**src/rtl/fp_pkg.sv**
```systemverilog
// Shared widths and types for the single-precision adder post-add stage.
package fp_pkg;
  localparam int unsigned EXP_W = 8;
  localparam int unsigned MAN_W = 23;
  localparam int EXP_BIAS = 127;
  localparam int EXP_MAX  = 255;

  typedef struct packed {
    logic             sign;
    logic [EXP_W-1:0] exp;
    logic [MAN_W-1:0] frac;
  } fp_word_t;

  // Normalized beat between the normalize and round/pack stages.
  typedef struct packed {
    logic                    sign;
    logic                    zero;
    logic signed [EXP_W+1:0] exp;
    logic                    hidden;
    logic [MAN_W-1:0]        frac;
    logic                    guard;
    logic                    sticky;
  } norm_beat_t;
endpackage

```
**src/rtl/fp_lzc.sv**
```systemverilog
// Combinational leading-zero counter; an all-zero vector reports W.
module fp_lzc #(
  parameter int unsigned W     = 25,
  parameter int unsigned CNT_W = $clog2(W + 1)
) (
  input  logic [W-1:0]     vec,
  output logic [CNT_W-1:0] count
);
  always_comb begin
    count = CNT_W'(W);
    for (int unsigned i = 0; i < W; i++) begin
      if (vec[i]) count = CNT_W'(W - 1 - i);
    end
  end
endmodule

```
**src/rtl/fp_normalize_round.sv**
```systemverilog
// Post-add normalize, round-to-nearest-even and pack, as a two-stage
// valid/ready pipeline between the mantissa adder and the result register.
module fp_normalize_round #(
  parameter int unsigned EXP_W = 8,
  parameter int unsigned MAN_W = 23
) (
  input  logic               clk,
  input  logic               rst_n,
  input  logic               in_valid,
  output logic               in_ready,
  input  logic               in_sign,
  input  logic [EXP_W-1:0]   in_exp,
  input  logic [MAN_W+3:0]   in_mant,
  output logic               out_valid,
  input  logic               out_ready,
  output logic [EXP_W+MAN_W:0] out_result,
  output logic               out_overflow,
  output logic               out_underflow
);
  import fp_pkg::*;

  localparam int unsigned NORM_W = MAN_W + 2;
  localparam int unsigned LZ_W   = $clog2(NORM_W + 1);
  localparam logic signed [EXP_W+1:0] EXP_TOP = (EXP_W + 2)'(EXP_MAX);

  norm_beat_t              s1_next, s1;
  logic                    s1_valid, s2_advance;
  logic [NORM_W-1:0]       norm_vec, norm_shift;
  logic [LZ_W-1:0]         lz;
  logic signed [EXP_W+1:0] exp_ext;

  assign s2_advance = !out_valid || out_ready;
  assign in_ready   = rst_n && (!s1_valid || s2_advance);
  assign norm_vec   = in_mant[MAN_W+2:1];
  assign exp_ext    = signed'({2'b00, in_exp});
  assign norm_shift = norm_vec << lz;

  fp_lzc #(.W(NORM_W)) u_lzc (.vec(norm_vec), .count(lz));

  always_comb begin
    s1_next      = '0;
    s1_next.sign = in_sign;
    if (in_mant == '0) begin
      s1_next.zero = 1'b1;
    end else if (in_mant[MAN_W+3]) begin
      s1_next.exp = exp_ext + (EXP_W + 2)'(1);
      {s1_next.hidden, s1_next.frac, s1_next.guard} = in_mant[MAN_W+3:2];
      s1_next.sticky = in_mant[1] | in_mant[0];
    end else if (in_mant[MAN_W+2]) begin
      s1_next.exp = exp_ext;
      {s1_next.hidden, s1_next.frac, s1_next.guard, s1_next.sticky} = in_mant[MAN_W+2:0];
    end else begin
      {s1_next.hidden, s1_next.frac, s1_next.guard} = norm_shift;
      s1_next.sticky = in_mant[0];
      s1_next.exp    = exp_ext - signed'({{(EXP_W + 2 - LZ_W){1'b0}}, lz});
    end
  end

  logic                    round_up, man_carry;
  logic [MAN_W:0]          frac_sum;
  logic signed [EXP_W+1:0] exp_r;
  fp_word_t                res_next;
  logic                    ovf_next, unf_next;

  // Hidden is always set on a normalized beat, so a fraction carry means
  // the significand rolled over to the next binade.
  assign round_up  = s1.guard & (s1.sticky | s1.frac[0]);
  assign frac_sum  = {1'b0, s1.frac} + (MAN_W + 1)'(round_up);
  assign man_carry = frac_sum[MAN_W] & s1.hidden;
  assign exp_r     = s1.exp + (EXP_W + 2)'(man_carry);

  always_comb begin
    res_next = '0;
    ovf_next = 1'b0;
    unf_next = 1'b0;
    if (!s1.zero) begin
      // Hidden clear here means only sticky survived: nothing representable.
      if (!s1.hidden || exp_r[EXP_W+1] || exp_r == '0) begin
        res_next.sign = s1.sign;
        unf_next      = 1'b1;
      end else if (exp_r >= EXP_TOP) begin
        res_next.sign = s1.sign;
        res_next.exp  = '1;
        ovf_next      = 1'b1;
      end else begin
        res_next.sign = s1.sign;
        res_next.exp  = exp_r[EXP_W-1:0];
        res_next.frac = frac_sum[MAN_W-1:0];
      end
    end
  end

  always_ff @(posedge clk or negedge rst_n) begin
    if (!rst_n) begin
      s1_valid      <= 1'b0;
      s1            <= '0;
      out_valid     <= 1'b0;
      out_result    <= '0;
      out_overflow  <= 1'b0;
      out_underflow <= 1'b0;
    end else begin
      if (in_valid && in_ready) begin
        s1_valid <= 1'b1;
        s1       <= s1_next;
      end else if (s2_advance) begin
        s1_valid <= 1'b0;
      end
      if (s2_advance) begin
        out_valid <= s1_valid;
        if (s1_valid) begin
          out_result    <= res_next;
          out_overflow  <= ovf_next;
          out_underflow <= unf_next;
        end
      end
    end
  end
endmodule

```
**config.mk**
```make
export PLATFORM = ihp-sg13g2
export DESIGN_NAME = fp_normalize_round
export DESIGN_NICKNAME = d
export VERILOG_FILES = /design/src/rtl/fp_pkg.sv /design/src/rtl/fp_lzc.sv /design/src/rtl/fp_normalize_round.sv
export SDC_FILE = /design/constraint.sdc
export NUM_CORES = 1
export LEC_CHECK = 0
export BUFFER_PORTS_ARGS = -buffer_cell sg13g2_buf_2
export CORE_ASPECT_RATIO = 1.5
export CORE_MARGIN = 20
export CORE_UTILIZATION = 30
export CTS_BUF_LIST = sg13g2_buf_8 sg13g2_buf_16
export CTS_CLUSTER_DIAMETER = 120
export DETAILED_ROUTE_END_ITERATION = 10
export GPL_TIMING_DRIVEN = 0
export PLACE_DENSITY = 0.54
export SYNTH_ARGS = -nofsm -noshare
export SYNTH_HDL_FRONTEND = slang
export SYNTH_SLANG_ARGS = --single-unit
```
**constraint.sdc**
```tcl
create_clock -name clk -period 4.3 [get_ports clk]
set_clock_uncertainty 0.15 [all_clocks]
set_input_delay 0.43 -clock clk [delete_from_list [all_inputs] [get_ports clk]]
set_output_delay 0.43 -clock clk [all_outputs]
set_load 0.005 [all_outputs]
```
**ihp-sg13g2_excerpts/config.mk**
```make
# Some lines of ihp-sg13g2/config.mk
# The design's config.mk overrides what is set with ?=.
export DONT_USE_CELLS += \
sg13g2_lgcp_1 \
sg13g2_sighold \
sg13g2_slgcp_1 \
sg13g2_dfrbp_2
export CORE_MARGIN ?= 17.5
export PLACE_DENSITY ?= 0.65
export MIN_ROUTING_LAYER    ?= Metal2
export MAX_ROUTING_LAYER    ?= Metal5
```
**ihp-sg13g2_excerpts/tech.lef**
```lef
# Some lines of ihp-sg13g2/lef/sg13g2_tech.lef
LAYER Metal1
  TYPE ROUTING ;
  DIRECTION HORIZONTAL ;
  PITCH 0.42 ;
  WIDTH 0.16 ;
END Metal1
LAYER Metal2
  TYPE ROUTING ;
  DIRECTION VERTICAL ;
  PITCH 0.48 ;
  WIDTH 0.20 ;
END Metal2
LAYER Metal3
  TYPE ROUTING ;
  DIRECTION HORIZONTAL ;
  PITCH 0.42 ;
  WIDTH 0.20 ;
END Metal3
LAYER Metal4
  TYPE ROUTING ;
  DIRECTION VERTICAL ;
  PITCH 0.48 ;
  WIDTH 0.20 ;
END Metal4
LAYER Metal5
  TYPE ROUTING ;
  DIRECTION HORIZONTAL ;
  PITCH 0.42 ;
  WIDTH 0.20 ;
END Metal5
# Some lines of ihp-sg13g2/lef/sg13g2_stdcell.lef
SITE CoreSite
  CLASS CORE ;
  SIZE 0.48 BY 3.78 ;
END CoreSite
```
**ihp-sg13g2_excerpts/setRC.tcl**
```tcl
# Some lines of ihp-sg13g2/setRC.tcl
# Resistance in kohm and capacitance in pF, per um of wire. Final timing uses extracted values instead.
set_layer_rc -layer Metal2 -resistance 2.53519E-03 -capacitance 1.69121E-04
set_layer_rc -layer Metal3 -resistance 1.54329E-03 -capacitance 1.82832E-04
set_layer_rc -layer Metal4 -resistance 6.31424E-04 -capacitance 1.66454E-04
set_layer_rc -layer Metal5 -resistance 6.84051E-04 -capacitance 8.57431E-05
set_wire_rc -signal -resistance 2.07259E-03 -capacitance 1.73072E-04
set_wire_rc -clock -resistance 2.48603E-03 -capacitance 1.44812E-04
```
**ihp-sg13g2_excerpts/cells.lib**
```liberty
/* An excerpt, not the whole library; the values are those that the flow read. It holds, for a
   selection of cell families, the type with the most instances after synthesis of run 1. It also
   covers part of the worst setup path after synthesis of run 1. Some of that path's arcs have their
   delay table, in full. Where several tables fit an arc's edges, the slowest sets its delay; tables
   that set no delay on this path are left out. The other tables are samples, cut to their first
   index points. Other cells, attributes and tables are omitted. */
/* ihp-sg13g2/lib/sg13g2_stdcell_typ_1p20V_25C.lib */
library (sg13g2_stdcell_typ_1p20V_25C) {
  delay_model : table_lookup;
  capacitive_load_unit (1,pf);
  leakage_power_unit : "1pW";
  time_unit : "1ns";
  voltage_unit : "1V";
  nom_temperature : 25;
  nom_voltage : 1.2;
  operating_conditions (sg13g2_stdcell_typ_1p20V_25C) {
    process : 1;
    temperature : 25;
    voltage : 1.2;
  }
  power_lut_template (POWER_7x7ds1) {
    variable_1 : input_transition_time;
    variable_2 : total_output_net_capacitance;
  }
  lu_table_template (TIMING_DELAY_7x7ds1) {
    variable_1 : input_net_transition;
    variable_2 : total_output_net_capacitance;
  }
  power_lut_template (passive_POWER_7x1ds1) {
    variable_1 : input_transition_time;
  }
  cell (sg13g2_a221oi_1) {
    area : 14.5152;
    pin (Y) {
      direction : "output";
      function : "!((A1*A2)+(B1*B2)+C1)";
      timing () {
        related_pin : "C1";
        timing_sense : negative_unate;
        timing_type : combinational;
        when : "(!A1 * !A2 * B1 * !B2)";
        cell_rise (TIMING_DELAY_7x7ds1) {
          index_1 ("0.0186, 0.0966, 0.174, 0.3294, 0.6408, 1.263, 2.5074");
          index_2 ("0.001, 0.0234, 0.039, 0.0648, 0.108, 0.18, 0.3");
          values ( \
            "0.0608354, 0.227885, 0.341697, 0.529318, 0.843513, 1.36626, 2.23792", \
            "0.0892334, 0.26018, 0.37449, 0.563122, 0.87719, 1.40026, 2.27207", \
            "0.109292, 0.292247, 0.406441, 0.594483, 0.909389, 1.43285, 2.30499", \
            "0.137198, 0.353747, 0.473468, 0.66322, 0.977477, 1.50082, 2.3732", \
            "0.175883, 0.451569, 0.591102, 0.796462, 1.11776, 1.64131, 2.51338", \
            "0.228116, 0.588272, 0.763505, 1.01112, 1.37087, 1.91693, 2.78838", \
            "0.29925, 0.771963, 1.00366, 1.3207, 1.76815, 2.39893, 3.33436" \
          );
        }
      }
    }
    pin (A1) {
      direction : "input";
      capacitance : 0.00296655;
      rise_capacitance : 0.00294125;
      fall_capacitance : 0.00299185;
    }
    pin (A2) {
      direction : "input";
      capacitance : 0.00300247;
      rise_capacitance : 0.00305076;
      fall_capacitance : 0.00295419;
    }
    pin (B1) {
      direction : "input";
      capacitance : 0.00292453;
      rise_capacitance : 0.00291621;
      fall_capacitance : 0.00293285;
    }
    pin (B2) {
      direction : "input";
      capacitance : 0.00302059;
      rise_capacitance : 0.00308525;
      fall_capacitance : 0.00295594;
    }
    pin (C1) {
      direction : "input";
      capacitance : 0.0028559;
      rise_capacitance : 0.00293337;
      fall_capacitance : 0.00277843;
    }
  }
  cell (sg13g2_buf_1) {
    area : 7.2576;
    cell_leakage_power : 110.317;
    pin (X) {
      direction : "output";
      function : "A";
    }
    pin (A) {
      direction : "input";
      capacitance : 0.00226339;
      rise_capacitance : 0.00229273;
      fall_capacitance : 0.00223405;
    }
  }
  cell (sg13g2_buf_2) {
    area : 9.072;
    pin (X) {
      direction : "output";
      function : "A";
      timing () {
        related_pin : "A";
        timing_sense : positive_unate;
        timing_type : combinational;
        cell_rise (TIMING_DELAY_7x7ds1) {
          index_1 ("0.0186, 0.0966, 0.174, 0.3294, 0.6408, 1.263, 2.5074");
          index_2 ("0.001, 0.0468, 0.078, 0.1296, 0.216, 0.36, 0.6");
          values ( \
            "0.0560683, 0.126202, 0.169967, 0.241918, 0.362315, 0.562233, 0.895548", \
            "0.0935084, 0.164723, 0.20844, 0.280341, 0.400506, 0.601202, 0.934418", \
            "0.117733, 0.190429, 0.234213, 0.306203, 0.42641, 0.626761, 0.960431", \
            "0.152792, 0.229717, 0.272788, 0.344359, 0.46425, 0.664215, 0.997503", \
            "0.200937, 0.287749, 0.330368, 0.401223, 0.520785, 0.719891, 1.05289", \
            "0.26609, 0.368462, 0.411913, 0.48229, 0.601108, 0.800279, 1.13212", \
            "0.354724, 0.48041, 0.528316, 0.600564, 0.719995, 0.917843, 1.24889" \
          );
        }
      }
    }
    pin (A) {
      direction : "input";
      capacitance : 0.00261926;
      rise_capacitance : 0.002663;
      fall_capacitance : 0.00257552;
    }
  }
  cell (sg13g2_dfrbpq_1) {
    area : 48.9888;
    cell_leakage_power : 510.516;
    pin (Q) {
      direction : "output";
      function : "IQ";
    }
    pin (CLK) {
      direction : "input";
      capacitance : 0.00276968;
      rise_capacitance : 0.00296935;
      fall_capacitance : 0.00253673;
      internal_power () {
        rise_power (passive_POWER_7x1ds1) {
          index_1 ("0.0186, 0.0966, 0.174");
          values ( \
            "0.0110468, 0.0106605, 0.0106869" \
          );
        }
      }
    }
    pin (D) {
      direction : "input";
      capacitance : 0.00141962;
      rise_capacitance : 0.00140953;
      fall_capacitance : 0.00142972;
    }
    pin (RESET_B) {
      direction : "input";
      capacitance : 0.00508666;
      rise_capacitance : 0.00509659;
      fall_capacitance : 0.00507838;
    }
    ff (IQ,IQN) {
      clear : "RESET_B'";
      clocked_on : "CLK";
      next_state : "D";
    }
  }
  cell (sg13g2_nand2_1) {
    area : 7.2576;
    cell_leakage_power : 81.2456;
    pin (Y) {
      direction : "output";
      function : "!(A*B)";
    }
    pin (A) {
      direction : "input";
      capacitance : 0.00288593;
      rise_capacitance : 0.00292764;
      fall_capacitance : 0.00284422;
    }
    pin (B) {
      direction : "input";
      capacitance : 0.00297812;
      rise_capacitance : 0.00309603;
      fall_capacitance : 0.0028602;
    }
  }
  cell (sg13g2_o21ai_1) {
    area : 9.072;
    cell_leakage_power : 126.64;
    pin (Y) {
      direction : "output";
      function : "!((A1+A2)*B1)";
      internal_power () {
        related_pin : "B1";
        rise_power (POWER_7x7ds1) {
          index_1 ("0.0186, 0.0966");
          index_2 ("0.001, 0.0234");
          values ( \
            "0.00172614, 0.00224959", \
            "0.00156982, 0.00200902" \
          );
        }
      }
    }
    pin (A1) {
      direction : "input";
      capacitance : 0.00337155;
      rise_capacitance : 0.00346418;
      fall_capacitance : 0.00327892;
    }
    pin (A2) {
      direction : "input";
      capacitance : 0.0033406;
      rise_capacitance : 0.00352754;
      fall_capacitance : 0.00315366;
    }
    pin (B1) {
      direction : "input";
      capacitance : 0.00320963;
      rise_capacitance : 0.00329962;
      fall_capacitance : 0.00311964;
    }
  }
  cell (sg13g2_or4_1) {
    area : 14.5152;
    pin (X) {
      direction : "output";
      function : "(A+B+C+D)";
      timing () {
        related_pin : "C";
        timing_sense : positive_unate;
        timing_type : combinational;
        cell_rise (TIMING_DELAY_7x7ds1) {
          index_1 ("0.0186, 0.0966, 0.174, 0.3294, 0.6408, 1.263, 2.5074");
          index_2 ("0.001, 0.0234, 0.039, 0.0648, 0.108, 0.18, 0.3");
          values ( \
            "0.0632132, 0.130249, 0.173918, 0.24555, 0.365473, 0.564828, 0.896996", \
            "0.102769, 0.170499, 0.214187, 0.285998, 0.4058, 0.605662, 0.937769", \
            "0.128953, 0.197958, 0.241579, 0.313362, 0.433222, 0.632724, 0.965136", \
            "0.166645, 0.238558, 0.282223, 0.353139, 0.472999, 0.672387, 1.00463", \
            "0.218197, 0.297693, 0.340291, 0.411782, 0.531477, 0.730495, 1.06269", \
            "0.285705, 0.380594, 0.42176, 0.493024, 0.612036, 0.811305, 1.14276", \
            "0.365937, 0.482536, 0.530753, 0.601807, 0.721045, 0.919999, 1.25189" \
          );
        }
      }
    }
    pin (A) {
      direction : "input";
      capacitance : 0.00258785;
      rise_capacitance : 0.00260102;
      fall_capacitance : 0.00257468;
    }
    pin (B) {
      direction : "input";
      capacitance : 0.00249715;
      rise_capacitance : 0.00253225;
      fall_capacitance : 0.00246206;
    }
    pin (C) {
      direction : "input";
      capacitance : 0.00246439;
      rise_capacitance : 0.00251537;
      fall_capacitance : 0.00241342;
    }
    pin (D) {
      direction : "input";
      capacitance : 0.00238229;
      rise_capacitance : 0.00248657;
      fall_capacitance : 0.00227801;
    }
  }
}
```
# [Word level (Yosys, flattened, before mapping)]
# Cells that the tools add are included.
[word_totals] ramBits=0 reg_bits=74 inputBits=40 n_memories=0 wordCells=75 out_inout_bits=36 rom_bits=0 latch_bits=0
[op_classes] reduce_logical=13 muxes=40 n_eq_ne=0 shifts=1 multipliers=0 div=0 n_addsub=4 n_lt_le_gt_ge=1 bitwise_logic=4
[op_table] op="36-bit two-way mux" n=3
[op_table] op="5-bit two-way mux" n=16
[op_table] op="32-bit two-way mux" n=1
[op_table] op="4-bit two-way mux" n=8
[op_table] op="31-bit two-way mux" n=1
[op_table] op="27-bit zero test" n=1
[op_table] op="25-bit by 5-bit << shifter with 25-bit output" n=1
[op_table] op="23-bit by 1-bit adder with 24-bit output" n=1
[op_table] op="23-bit two-way mux" n=1
[op_table] op="10-bit by 1-bit adder with 10-bit output" n=1
[op_table] op="10-bit by 9-bit >= comparator with 1-bit output, second input constant" n=1
[op_table] op="10-bit zero test" n=1
[op_table] op="8-bit by 1-bit adder with 9-bit output, second input constant" n=1
[op_table] op="1-bit two-way mux" n=9
[op_table] op="8-bit by 5-bit subtractor with 9-bit output" n=1
[op_table] op="8-bit two-way mux" n=1
[op_table] op="1-bit logical OR" n=4
[op_table] op="1-bit zero test" n=3
[op_table] op="1-bit bitwise AND" n=2
[op_table] op="1-bit logical AND" n=2
[op_table] op="1-bit OR" n=2
[op_table] op="2-bit AND reduction" n=1
[op_table] op="2-bit nonzero test" n=1

# [Logic depth before layout (Yosys ltp)]
# Gate-level depths: netlist of run 1.
[logic_depth] depth_word=29 mapped_depth=13 depth_no_buf=9

# [Modules after synthesis]
# From an unflattened synthesis of run 1, not the netlist that was laid out.
[hier_totals] hier_cells=736 hier_area_um2=10840.5
[by_module_without_submodules] mod="fp_normalize_round" n_inst=1 cells_each=681 area_each_um2=10292.6
[by_module_without_submodules] mod="fp_lzc" n_inst=1 cells_each=55 area_each_um2=547.9

# [Worst setup path before layout of run 1]
# Ideal clock, no wire load.
[synth_path] path_kind="input to register" from="input in_mant[11]" to="register s1[15] (netlist name)" slack_ns=2.156 n_path_buf=3 arrival_time_ns=1.868 path_stages=12 t_required_ns=4.024 path_cell_list="buf_1 or4_1 a21oi_1 or4_1 and2_1 buf_2 buf_2 mux4_1 mux2_1 and2_1 a221oi_1 o21ai_1"
[synth_between] elab_chain_cells=19 word_cells_on_any_way=20 cone_classes="1 x shift; 18 x mux; 1 x reduce/logical"
[synth_lines] element="start, declared" line="fp_normalize_round.sv:13" rtl="input logic [MAN_W+3:0] in_mant,"
[synth_lines] element="5-bit two-way mux (15 in series)" line="fp_lzc.sv:12" rtl="if (vec[i]) count = CNT_W'(W - 1 - i);"
[synth_lines] element="25-bit by 5-bit << shifter with 25-bit output" line="fp_normalize_round.sv:36" rtl="assign norm_shift = norm_vec << lz;"
[synth_lines] element="36-bit two-way mux" line="fp_normalize_round.sv:49" rtl="end else if (in_mant[MAN_W+2]) begin"
[synth_lines] element="36-bit two-way mux" line="fp_normalize_round.sv:45" rtl="end else if (in_mant[MAN_W+3]) begin"
[synth_lines] element="36-bit two-way mux *" line="fp_normalize_round.sv:43" rtl="if (in_mant == '0) begin"
[synth_lines] element="end signal, assigned" line="fp_normalize_round.sv:104" rtl="s1 <= s1_next;"
[synth_lines] element="end, declared" line="fp_normalize_round.sv:26" rtl="norm_beat_t s1_next, s1;"
# Every way passes the cells marked *; elsewhere a longest branch is shown, timed or not.
# A chain may end at the register's enable or synchronous reset.

# [Worst setup path in the final report of run 1]
# Ends and elaborated chain as after synthesis.

# [Cells and area after synthesis of run 1, for the excerpt's cell types]
[synth_cell_usage] lib_cell="nand2_1" n=94 total_area_um2=682.2
[synth_cell_usage] lib_cell="o21ai_1" n=77 total_area_um2=698.5
[synth_cell_usage] lib_cell="dfrbpq_1" n=74 total_area_um2=3625.2
[synth_cell_usage] lib_cell="buf_1" n=56 total_area_um2=406.4
[synth_cell_usage] lib_cell="a221oi_1" n=12 total_area_um2=174.2
[synth_cell_usage] lib_cell="buf_2" n=8 total_area_um2=72.6
[synth_cell_usage] lib_cell="or4_1" n=7 total_area_um2=101.6
[synth_cell_usage] lib_cell="other types (27)" n=342 total_area_um2=4166.6
[synth_cell_usage] lib_cell="all cells" n=670 total_area_um2=9927.3

# [Worst setup path after synthesis of run 1, arc by arc]
# Ideal clock, no wire load.
[synth_path_start] path_kind="input to register" port_arrival_ns=0.4300
[synth_arcs] lib_cell="buf_1" pins="A->X" edge_in_out="fall->fall" input_transition_ns=0.0000 fanout=10 output_load_pF=0.0280 cell_delay_ns=0.1101
[synth_arcs] lib_cell="or4_1" pins="A->X" edge_in_out="fall->fall" input_transition_ns=0.0936 fanout=1 output_load_pF=0.0028 cell_delay_ns=0.2185
[synth_arcs] lib_cell="a21oi_1" pins="B1->Y" edge_in_out="fall->rise" input_transition_ns=0.0416 fanout=2 output_load_pF=0.0060 cell_delay_ns=0.0825
[synth_arcs] lib_cell="or4_1" pins="C->X" edge_in_out="rise->rise" input_transition_ns=0.0794 fanout=3 output_load_pF=0.0086 cell_delay_ns=0.1171
[synth_arcs] lib_cell="and2_1" pins="A->X" edge_in_out="rise->rise" input_transition_ns=0.0486 fanout=1 output_load_pF=0.0027 cell_delay_ns=0.0838
[synth_arcs] lib_cell="buf_2" pins="A->X" edge_in_out="rise->rise" input_transition_ns=0.0270 fanout=9 output_load_pF=0.0650 cell_delay_ns=0.1559
[synth_arcs] lib_cell="buf_2" pins="A->X" edge_in_out="rise->rise" input_transition_ns=0.1408 fanout=10 output_load_pF=0.0401 cell_delay_ns=0.1688
[synth_arcs] lib_cell="mux4_1" pins="S1->X" edge_in_out="rise->fall" input_transition_ns=0.0928 fanout=3 output_load_pF=0.0087 cell_delay_ns=0.1672
[synth_arcs] lib_cell="mux2_1" pins="A1->X" edge_in_out="fall->fall" input_transition_ns=0.0560 fanout=1 output_load_pF=0.0025 cell_delay_ns=0.1174
[synth_arcs] lib_cell="and2_1" pins="A->X" edge_in_out="fall->fall" input_transition_ns=0.0348 fanout=1 output_load_pF=0.0028 cell_delay_ns=0.0678
[synth_arcs] lib_cell="a221oi_1" pins="C1->Y" edge_in_out="fall->rise" input_transition_ns=0.0215 fanout=1 output_load_pF=0.0035 cell_delay_ns=0.0808
[synth_arcs] lib_cell="o21ai_1" pins="A2->Y" edge_in_out="rise->fall" input_transition_ns=0.1156 fanout=1 output_load_pF=0.0014 cell_delay_ns=0.0678
[synth_capture] arrival_time_ns=1.8677 t_required_ns=4.0238 slack_ns=2.1560

==> impl_metrics.env, run 1 <==
export IMPL_crit_slowest_cell="buf_1"
export IMPL_nets=843
export IMPL_pin_count=76
export IMPL_critical_path_arrival_ps=2710
export IMPL_placed_cells=776
export IMPL_yosys_area_share_simple=0.222
export IMPL_yosys_area_share_xor_xnor=0.0497
export IMPL_ir_worst_vdd_v=0.00337
export IMPL_worst_setup_path_end_kind="register"
export IMPL_p_seq_frac=0.492
export IMPL_min_period_ps=2700
export IMPL_instances_no_fill=807
export IMPL_setup_violations=0
export IMPL_slew_viol_final=0
export IMPL_wirelength_mm=24.8
export IMPL_fin_hold_ws_ps=130
export IMPL_final_util=0.356
export IMPL_grt_pass1_vias=5440
export IMPL_hp_class="reg -> reg"
export IMPL_synth_nets=710
export IMPL_synth_area_mux_share=0.109
export IMPL_cts_max_level=4
export IMPL_syn_inst=670
export IMPL_syn_cell_area_mm2=0.00993
export IMPL_detailed_place_hpwl_mm=20.5
export IMPL_ctsHoldBuffers=0
export IMPL_preCtsSetupSlack_ps=1320
export IMPL_dpl_cell_area_mm2=0.0108
export IMPL_max_cap_violations=0
export IMPL_path_delay_family="buffers and inverters"
export IMPL_tightest_slew_ps=456
export IMPL_grt_pass1_wl_mm=37.9
export IMPL_synthToLayoutAreaGrowth_pct=16.7
export IMPL_via_per_inst=6.65
export IMPL_rrSetupSlack_ps=1640
export IMPL_r2r_start="s1[1]$_DFFE_PN0P_"
export IMPL_path_common_cell="buf_1"
export IMPL_tns_ps=0
export IMPL_drt_iter0_drc=373
export IMPL_min_to="out_result[17]$_DFFE_PN0P_"
export IMPL_r2r_end="out_result[12]$_DFFE_PN0P_"
export IMPL_grt_max_degree=9
export IMPL_fin_ws_ps=1600
export IMPL_clock_latency_ps=280
export IMPL_nWellTaps=0
export IMPL_synth_seq_area_share=0.365
export IMPL_ctsResizeCount=0
export IMPL_die_h_um=263
export IMPL_worstSetupStartpointType="primary input"
export IMPL_cts_setup_buffers=0
export IMPL_final_area_mm2=0.0116
export IMPL_fin_crit_sh=0.629
export IMPL_cp_slowest_stage_delay_ps=240
export IMPL_cts_reportedPaths_clkPinSlew_ps=30
export IMPL_cts_tree="done"
export IMPL_ys_types=34
export IMPL_cp_required_ps=4300
export IMPL_core_area_mm2=0.0325
export IMPL_synth_comb_area_leader="simple AND/OR/NAND/NOR gates"
export IMPL_p_sw_mw=0.481
export IMPL_port_buffers=49
export IMPL_globalplace_congestion=0.524
export IMPL_outcome="complete, no violations"
export IMPL_r2r_cells=16
export IMPL_synth_compound_area_frac=0.178
export IMPL_rows=58
export IMPL_synth_seq_cells=74
export IMPL_grt_overflow_total=0
export IMPL_drc_errors=0
export IMPL_p_int_mw=1.80
export IMPL_cts_buffers=25
export IMPL_hold_depth=2
export IMPL_critPathBufInv=6
export IMPL_die_x_um=189
export IMPL_grt_usage=0.0675
export IMPL_design_die_area_mm2=0.0495
export IMPL_avgSynthCellArea_um2=14.8
export IMPL_power_per_cell_area_mw_per_mm2=197
export IMPL_path_class="in -> reg"
export IMPL_drv_fanout=0
export IMPL_yosys_warnings=1
export IMPL_grt_setup_unrepaired="no"
export IMPL_sw_frac_of_total=0.211
export IMPL_drive_above_1_share=0.113
export IMPL_initial_core_util=0.305
export IMPL_clk_path_buf_depth=3
export IMPL_holdCritStartpoint="out_result[17]$_DFFE_PN0P_"
export IMPL_drt_pass1_iter_count=5
export IMPL_worstPathCellList="buf_1 > buf_1 > or4_1 > a21oi_1 > or4_1 > and2_1 > buf_2 > buf_1 > buf_2 > buf_1 > a21o_1 > mux2_1 > a221oi_1 > o21ai_1"
export IMPL_p_clk_frac=0.352
export IMPL_antenna_found_initial=0
export IMPL_vias=5363
export IMPL_leakage_nw=1360
export IMPL_antenna_left=0
export IMPL_hold_violations=0
export IMPL_cts_num_sinks=74
export IMPL_p_total_mw=2.28
export IMPL_p_comb_frac=0.156
export IMPL_post_drt_wl_per_cell_um=30.7
export IMPL_timing_slew_headroom=0.818
export IMPL_root_buffer="buf_8"
export IMPL_critPathMaxFanout=8
export IMPL_fmax_ghz=0.370
export IMPL_antenna_cells=0
-- cells in the mapped netlist --
library cell | n | share of area
and3_1 | 5 | 0.0064
and2_1 | 13 | 0.012
and4_2 | 1 | 0.0016
a21oi_1 | 37 | 0.034
nand2_2 | 1 | 0.0011
dfrbpq_1 | 74 | 0.37
a21oi_2 | 1 | 0.0015
or2_1 | 8 | 0.0073
mux2_1 | 30 | 0.055
nand3b_1 | 2 | 0.0026
nor2b_1 | 7 | 0.0064
buf_4 | 2 | 0.0029
nor3_1 | 9 | 0.0082
nor2_1 | 36 | 0.026
nor4_1 | 12 | 0.013
a21o_1 | 18 | 0.023
or4_1 | 7 | 0.010
nand2_1 | 94 | 0.069
o21ai_1 | 77 | 0.070
nand4_1 | 11 | 0.012
a22oi_1 | 29 | 0.032
buf_8 | 2 | 0.0048
buf_16 | 2 | 0.0091
nand3_1 | 28 | 0.026
a221oi_1 | 12 | 0.018
buf_2 | 8 | 0.0073
xnor2_1 | 14 | 0.020
or3_1 | 2 | 0.0026
and4_1 | 5 | 0.0073
mux4_1 | 14 | 0.054
inv_1 | 22 | 0.012
buf_1 | 56 | 0.041
xor2_1 | 20 | 0.029
nand2b_1 | 11 | 0.010
-- area by class of cell --
| class | instances | area [µm²] |
|---|---|---|
| clock inverter | 6 | 32.7 |
| buffer | 70 | 646 |
| clock buffer | 25 | 764 |
| sequential | 74 | 3630 |
| fill | 2171 | 20900 |
| multi-input combinational | 504 | 5540 |
| inverter | 22 | 120 |
| timing repair buffer | 106 | 858 |
-- layer usage --
layer / wire (µm) / GRT usage
Metal3: 10100 / 0.0957
Metal2: 13200 / 0.182
Metal5: 0 / 0
Metal4: 1410 / 0.00306
-- placed cells by master (no fill, tap or decap) --
cell type / synthesis / final
buf_1: 56 / 113
nand2_2: 1 / 1
nor2b_1: 7 / 7
a21oi_2: 1 / 1
nand3b_1: 2 / 2
buf_8: 2 / 19
a21oi_1: 37 / 37
nand4_1: 11 / 11
buf_2: 8 / 57
inv_1: 22 / 28
and2_1: 13 / 13
and4_1: 5 / 5
dfrbpq_1: 74 / 74
o21ai_1: 77 / 77
or4_1: 7 / 7
xor2_1: 20 / 20
mux2_1: 30 / 30
a22oi_1: 29 / 29
buf_4: 2 / 2
nor3_1: 9 / 9
mux4_1: 14 / 14
a221oi_1: 12 / 12
and4_2: 1 / 1
and3_1: 5 / 5
buf_16: 2 / 10
xnor2_1: 14 / 14
nor2_1: 36 / 36
or3_1: 2 / 2
nor4_1: 12 / 12
a21o_1: 18 / 18
nand3_1: 28 / 28
nand2_1: 94 / 94
or2_1: 8 / 8
nand2b_1: 11 / 11
-- power groups by stage --
stage                     clock network, mW  registers, mW  logic (mW)
after detailed placement                  0           1.13       0.360
after global placement                    0           1.13       0.346
final                                 0.803           1.12       0.357
after floorplan                           0           1.12       0.227
after global routing                  0.846           1.13       0.399
after CTS                             0.811           1.13       0.362
-- registers in the layout, indices dropped and copies added (netlist names) --
name           cells
s1                38
out_result        32
s1_valid           1
out_overflow       1
out_valid          1
out_underflow      1
-- logic make-up after synthesis --
| family | after synthesis |
|---|---|
| mux | 44 |
| flops | 74 |
| simple gates | 252 |
| xor+xnor | 34 |
| compound gates | 174 |
| buf+inv | 92 |
-- how the worst max path moves through the flow --
stage / from / to / slack (ps) / depth (start not counted)
2_1_floorplan: in_mant[11] / s1[15]$_DFFE_PN0P_ / 2160 / 12
3_3_place_gp: in_mant[21] / s1[9]$_DFFE_PN0P_ / 1650 / 12
3_5_place_dp: in_mant[10] / s1[15]$_DFFE_PN0P_ / 1320 / 14
4_1_cts: in_mant[10] / s1[15]$_DFFE_PN0P_ / 1620 / 14
5_1_grt: s1[1]$_DFFE_PN0P_ / out_result[11]$_DFFE_PN0P_ / 1420 / 16
6_report: in_mant[11] / s1[15]$_DFFE_PN0P_ / 1600 / 14
-- worst min-delay path, stage by stage (launching register included) --
cell and delay, ps:
dfrbpq_1 170, nand2_1 40, o21ai_1 40
Note: power is estimated with default switching activity, not from simulation.
==> inputs of run 2 (changes only) <==
clock period = 2.56 ns   (was 4.3 ns; I/O delays follow)
==> run 2 against run 1 <==
  * Sequential cell count unchanged
  * Sequential power increased by 69%
  * Total power increased by 68%
  * Critical path depth unchanged
  * Worst hold slack got worse by 100 ps
  * Non-clock buffer count increased by 2
  * Final cell count increased by 0.25%
  * Sequential share of layout area decreased by 0.16 points
  * Register-to-register slack got worse by 1500 ps
  * Cell area increased by 0.58%
  * Via count increased by 0.78%
  * Largest power group unchanged
==> impl_metrics.env, run 2 (synthesis results as in run 1) <==
export IMPL_worstPathCellList="buf_1 > buf_1 > or4_1 > a21oi_1 > or4_1 > and2_1 > buf_2 > buf_2 > buf_2 > buf_1 > a21o_1 > mux2_1 > a221oi_1 > o21ai_1"
export IMPL_reg_top3="s1 (38), out_result (32)"
export IMPL_core_area_mm2=0.0325
export IMPL_grt_pass1_wl_mm=38.0
export IMPL_r2r_cells=16
export IMPL_cts_max_level=4
export IMPL_final_cell_mix="108 x buf_1, 94 x nand2_1, 77 x o21ai_1, 73 x dfrbpq_1, 61 x buf_2"
export IMPL_cts_num_sinks=74
export IMPL_root_buffer="buf_8"
export IMPL_antenna_found_initial=0
export IMPL_drc_errors=0
export IMPL_grt_pass1_vias=5445
export IMPL_detailed_place_hpwl_mm=20.5
export IMPL_final_area_mm2=0.0117
export IMPL_port_buffers=49
export IMPL_fin_hold_ws_ps=27.7
export IMPL_initial_core_util=0.305
export IMPL_drive_above_1_share=0.122
export IMPL_power_per_cell_area_mw_per_mm2=329
export IMPL_drv_fanout=0
export IMPL_cp_slowest_stage_delay_ps=230
export IMPL_leakage_nw=1350
export IMPL_min_to="s1[0]$_DFFE_PN0P_"
export IMPL_min_period_ps=2430
export IMPL_largest_reg_flops=38
export IMPL_synthToLayoutAreaGrowth_pct=17.3
export IMPL_worstSetupStartpointType="primary input"
export IMPL_tightest_slew_ps=406
export IMPL_cts_tree="done"
export IMPL_clk_path_buf_depth=3
export IMPL_die_h_um=263
export IMPL_instances_no_fill=809
export IMPL_rows=58
export IMPL_design_die_area_mm2=0.0495
export IMPL_setup_violations=0
export IMPL_rrSetupSlack_ps=170
export IMPL_fin_crit_sh=0.951
export IMPL_cts_reportedPaths_clkPinSlew_ps=30
export IMPL_drt_iter0_drc=341
export IMPL_pin_count=76
export IMPL_max_cap_violations=0
export IMPL_grt_usage=0.0675
export IMPL_path_delay_family="buffers and inverters"
export IMPL_r2r_end="out_result[13]$_DFFE_PN0P_"
export IMPL_final_common_cell="buf_1"
export IMPL_hold_depth=3
export IMPL_cp_required_ps=2560
export IMPL_fmax_ghz=0.411
export IMPL_worst_setup_path_end_kind="register"
export IMPL_antenna_cells=0
export IMPL_antenna_left=0
export IMPL_die_x_um=189
export IMPL_grt_setup_unrepaired="no"
export IMPL_timing_slew_headroom=0.838
export IMPL_vias=5405
export IMPL_critPathMaxFanout=8
export IMPL_largest_register="s1"
export IMPL_dpl_cell_area_mm2=0.0108
export IMPL_hold_violations=0
export IMPL_crit_slowest_cell="or4_1"
export IMPL_via_per_inst=6.68
export IMPL_placed_cells=776
export IMPL_cp_startpoint="in_mant[11]"
export IMPL_r2r_start="s1[3]$_DFFE_PN0P_"
export IMPL_cts_buffers=25
export IMPL_globalplace_congestion=0.524
export IMPL_grt_max_degree=9
export IMPL_wirelength_mm=24.8
export IMPL_grt_overflow_total=0
export IMPL_critical_path_arrival_ps=2440
export IMPL_critPathBufInv=6
export IMPL_post_drt_wl_per_cell_um=30.7
export IMPL_holdCritStartpoint="in_mant[0]"
export IMPL_hp_class="in -> reg"
export IMPL_nets=845
export IMPL_clock_latency_ps=280
export IMPL_nWellTaps=0
export IMPL_slew_viol_final=0
export IMPL_path_class="in -> reg"
export IMPL_outcome="complete, no violations"
export IMPL_ir_worst_vdd_v=0.00565
export IMPL_drt_pass1_iter_count=5
## run 2: changes by cell type in the layout (fill, tap and decap cells not counted)
cell | before | now
dfrbpq_2 | 0 | 1
dfrbpq_1 | 74 | 73
buf_2 | 57 | 61
buf_4 | 2 | 3
buf_1 | 113 | 108
buf_8 | 19 | 20
dlygate4sd3_1 | 0 | 1
nor4_1 | 12 | 11
nor4_2 | 0 | 1
## run 2: cell type report
type	count	area, µm²
Multi-Input combinational cell	504	5550
Sequential cell	74	3630
Fill cell	2175	20900
Timing Repair Buffer	108	904
Clock buffer	25	764
Inverter	22	120
Buffer	70	655
Clock inverter	6	32.7
## run 2: timing repair
item / CTS / global route
endpoints found under the hold margin: 1 / 0
setup endpoints to repair: 16 / 22
setup buffers: 0 / 1
pin swaps: 0 / 1
resized for setup: 3 / 8
hold buffers: 1 / 0
## run 2: worst register-to-register path: stages, from the launching register on
cell and delay, ps:
dfrbpq_1 210, and4_1 190, buf_8 90, and4_2 200, and4_1 190, buf_8 90, and4_1 150, buf_2 90
buf_4 110, a221oi_1 110, nand2_2 80, buf_2 120, nand2b_1 110, buf_8 110, buf_16 70, buf_2 120
o21ai_1 80
## run 2: per-stage QoR
stage	power, mW	util	worst slack, ps	setup TNS, ps
global placement	2.48	0.319	85.5	0
detailed placement	2.51	0.332	-245	-3840
floorplan	2.26	-	526	0
CTS	3.86	0.357	19.9	0
finish	3.84	0.358	126	0
global route	4.00	0.358	15.0	0
## run 2: power breakdown
part	switching [mW]	internal [mW]	total [mW]
Clock	0.400	0.944	1.35
Combinational	0.322	0.282	0.604
Sequential	0.0844	1.80	1.89
Total	0.807	3.03	3.84
## run 2: worst max-delay path by stage
stage	endpoint	slack (ps)	cells past startpoint
5_1_grt	out_result[21]$_DFFE_PN0P_	10	16
2_1_floorplan	out_result[21]$_DFFE_PN0P_	530	12
6_report	s1[15]$_DFFE_PN0P_	130	14
4_1_cts	out_result[9]$_DFFE_PN0P_	20	16
3_3_place_gp	s1[9]$_DFFE_PN0P_	90	12
3_5_place_dp	s1[15]$_DFFE_PN0P_	-250	14
## run 2: metal layers
metal   track usage  wire (µm)  vias to the layer above  part of all wire
Metal5            0          0                        -                 0
Metal4      0.00306       1390                        0             0.056
Metal3       0.0959      10100                      169              0.41
Metal2        0.182      13300                     2514              0.54
Metal1            -          -                     2722                 -
==> inputs of run 3 (changes only) <==
PLACE_DENSITY = 0.53   (was 0.54)
==> run 3 against run 2 <==
  * The flow now finishes with violations (fanout limit)
  * Die area did not move
  * Sequential share of layout area barely moved
  * Cell area fell by 0.14%
  * Total power fell by 0.53%
  * Final cell count fell by 0.99%
  * Clock-buffer cell count fell by 8
  * Combinational power barely moved
  * Maximum frequency fell by 2.8%
  * Global-route usage barely moved
  * Via count fell by 0.37%
==> impl_metrics.env, run 3 (synthesis results as in run 1) <==
export IMPL_critPathMaxFanout=8
export IMPL_grt_setup_unrepaired="yes"
export IMPL_p_seq_frac=0.494
export IMPL_pin_count=76
export IMPL_critPathBufInv=6
export IMPL_grt_overflow_total=0
export IMPL_path_class="in -> reg"
export IMPL_preCtsSetupSlack_ps=-248
export IMPL_cp_required_ps=2580
export IMPL_cts_reportedPaths_clkPinSlew_ps=30
export IMPL_worstSetupStartpointType="primary input"
export IMPL_slew_viol_final=0
export IMPL_grt_max_degree=17
export IMPL_cp_startpoint="in_mant[24]"
export IMPL_path_common_cell="buf_2"
export IMPL_fin_ws_ps=56.8
export IMPL_post_drt_wl_per_cell_um=31.0
export IMPL_nets=837
export IMPL_cts_tree="done"
export IMPL_largest_reg_flops=38
export IMPL_grt_pass1_wl_mm=37.8
export IMPL_sw_frac_of_total=0.207
export IMPL_grt_usage=0.0677
export IMPL_hp_class="in -> reg"
export IMPL_worst_setup_path_end_kind="register"
export IMPL_vias=5385
export IMPL_die_x_um=189
export IMPL_path_delay_family="simple AND/OR/NAND/NOR gates"
export IMPL_worstPathCellList="buf_2 > buf_1 > inv_1 > a21oi_1 > a221oi_1 > a22oi_1 > buf_2 > buf_2 > buf_1 > nor4_1 > nand2b_1 > o21ai_1 > or4_1 > nand3_1"
export IMPL_r2r_cells=16
export IMPL_wl_metal3_mm=10.3
export IMPL_cts_buffers=17
export IMPL_leakage_nw=1350
export IMPL_reg_top3="s1 (38), out_result (32)"
export IMPL_wl_metal2_mm=13.1
export IMPL_drc_errors=0
export IMPL_placed_cells=775
export IMPL_min_to="out_valid$_DFFE_PN0P_"
export IMPL_p_sw_mw=0.790
export IMPL_fillerInstances=2183
export IMPL_crit_slowest_cell="nor4_1"
export IMPL_fin_crit_sh=0.978
export IMPL_antenna_left=0
export IMPL_grt_use_metal3=0.0957
export IMPL_power_per_cell_area_mw_per_mm2=328
export IMPL_r2r_end="out_result[20]$_DFFE_PN0P_"
export IMPL_root_buffer="buf_8"
export IMPL_clock_latency_ps=290
export IMPL_outcome="complete, but fails checks"
export IMPL_antenna_cells=0
export IMPL_port_buffers=49
export IMPL_clk_path_buf_depth=2
export IMPL_fmax_ghz=0.399
export IMPL_holdCritStartpoint="out_ready"
export IMPL_detailed_place_hpwl_mm=20.7
export IMPL_final_util=0.358
export IMPL_grtUsagemetal2=0.183
export IMPL_drive_above_1_share=0.112
export IMPL_rows=58
export IMPL_rrSetupSlack_ps=160
export IMPL_drt_pass1_iter_count=5
export IMPL_drv_fanout=1
export IMPL_violations="fanout limit"
export IMPL_fin_hold_ws_ps=27.7
export IMPL_via_per_inst=6.72
export IMPL_setup_violations=0
export IMPL_drt_iter0_drc=346
export IMPL_instances_no_fill=801
export IMPL_ir_worst_vdd_v=0.00537
export IMPL_p_int_mw=3.02
export IMPL_die_h_um=263
export IMPL_hold_depth=3
export IMPL_antenna_found_initial=0
export IMPL_synthToLayoutAreaGrowth_pct=17.2
export IMPL_p_clk_frac=0.347
export IMPL_wirelength_mm=24.8
export IMPL_seqCellArea_mm2=0.00363
export IMPL_critical_path_arrival_ps=2530
export IMPL_grt_pass1_vias=5426
export IMPL_final_common_cell="buf_1"
export IMPL_largest_register="s1"
export IMPL_design_die_area_mm2=0.0495
export IMPL_p_comb_frac=0.158
export IMPL_metal4_wirelength_mm=1.39
export IMPL_r2r_start="s1[3]$_DFFE_PN0P_"
export IMPL_timing_slew_headroom=0.805
export IMPL_busiest_layer="Metal2"
export IMPL_initial_core_util=0.305
export IMPL_max_cap_violations=0
export IMPL_tns_ps=0
export IMPL_use_metal4=0.00333
export IMPL_tightest_slew_ps=490
export IMPL_globalplace_congestion=0.522
export IMPL_nWellTaps=0
export IMPL_cts_num_sinks=74
export IMPL_multi_input_area_mm2=0.00554
export IMPL_cp_slowest_stage_delay_ps=430
export IMPL_core_area_mm2=0.0325
export IMPL_hold_violations=0
export IMPL_final_cell_mix="107 x buf_1, 94 x nand2_1, 77 x o21ai_1, 73 x dfrbpq_1, 61 x buf_2"
export IMPL_cts_max_level=4
export IMPL_min_period_ps=2500
[run 3: worst register-to-register path, stage by stage, from the launching register on]
cell	delay, ps
dfrbpq_1	210
and4_1	190
buf_8	80
and4_2	200
and4_1	190
buf_8	90
and4_1	150
buf_2	90
buf_2	120
a221oi_1	130
nand2_2	80
buf_4	120
nand2b_1	100
buf_8	110
buf_16	70
buf_2	120
o21ai_1	80
[run 3: through the flow]
step / cell area [µm²] / power [mW]
floorplan: 9930 / 2.26
global placement: 10400 / 2.48
detailed placement: 10800 / 2.51
CTS: 11600 / 3.85
global route: 11600 / 3.97
finish: 11600 / 3.82
[run 3: cell type report]
| cell class | count | share of cell area |
|---|---|---|
| buffer | 70 | 0.0563 |
| clock buffer | 17 | 0.0644 |
| clock inverter | 6 | 0.00281 |
| inverter | 22 | 0.0103 |
| multi-input combinational | 504 | 0.476 |
| sequential | 74 | 0.312 |
| timing repair buffer | 108 | 0.0784 |
[run 3: timing repair]
item | CTS | global route
gates resized for setup | 3 | 7
pin swaps | 0 | 1
hold buffers | 2 | 0
setup endpoints to repair | 16 | 23
setup buffers | 0 | 1
endpoints found under the hold margin | 2 | 0
[run 3: worst max-delay path by stage]
stage,slack (ps),cells past startpoint,endpoint
finish,60,14,s1[9]$_DFFE_PN0P_
detailed placement,-250,14,s1[15]$_DFFE_PN0P_
CTS,3,16,out_result[11]$_DFFE_PN0P_
global placement,70,12,s1[9]$_DFFE_PN0P_
floorplan,530,12,out_result[21]$_DFFE_PN0P_
global route,-10,14,s1[9]$_DFFE_PN0P_
[run 3: power groups by stage]
stage                     Sequential [mW]  Combinational, mW  Clock, mW
after detailed placement             1.90              0.606          0
after global placement               1.90              0.580          0
final                                1.89              0.604       1.33
after CTS                            1.89              0.610       1.35
after global routing                 1.90              0.674       1.39
after floorplan                      1.88              0.382          0
[run 3: metal layers]
layer	up-vias	share of wire
Metal5	-	0
Metal3	166	0.41
Metal1	2704	-
Metal4	0	0.056
Metal2	2515	0.53
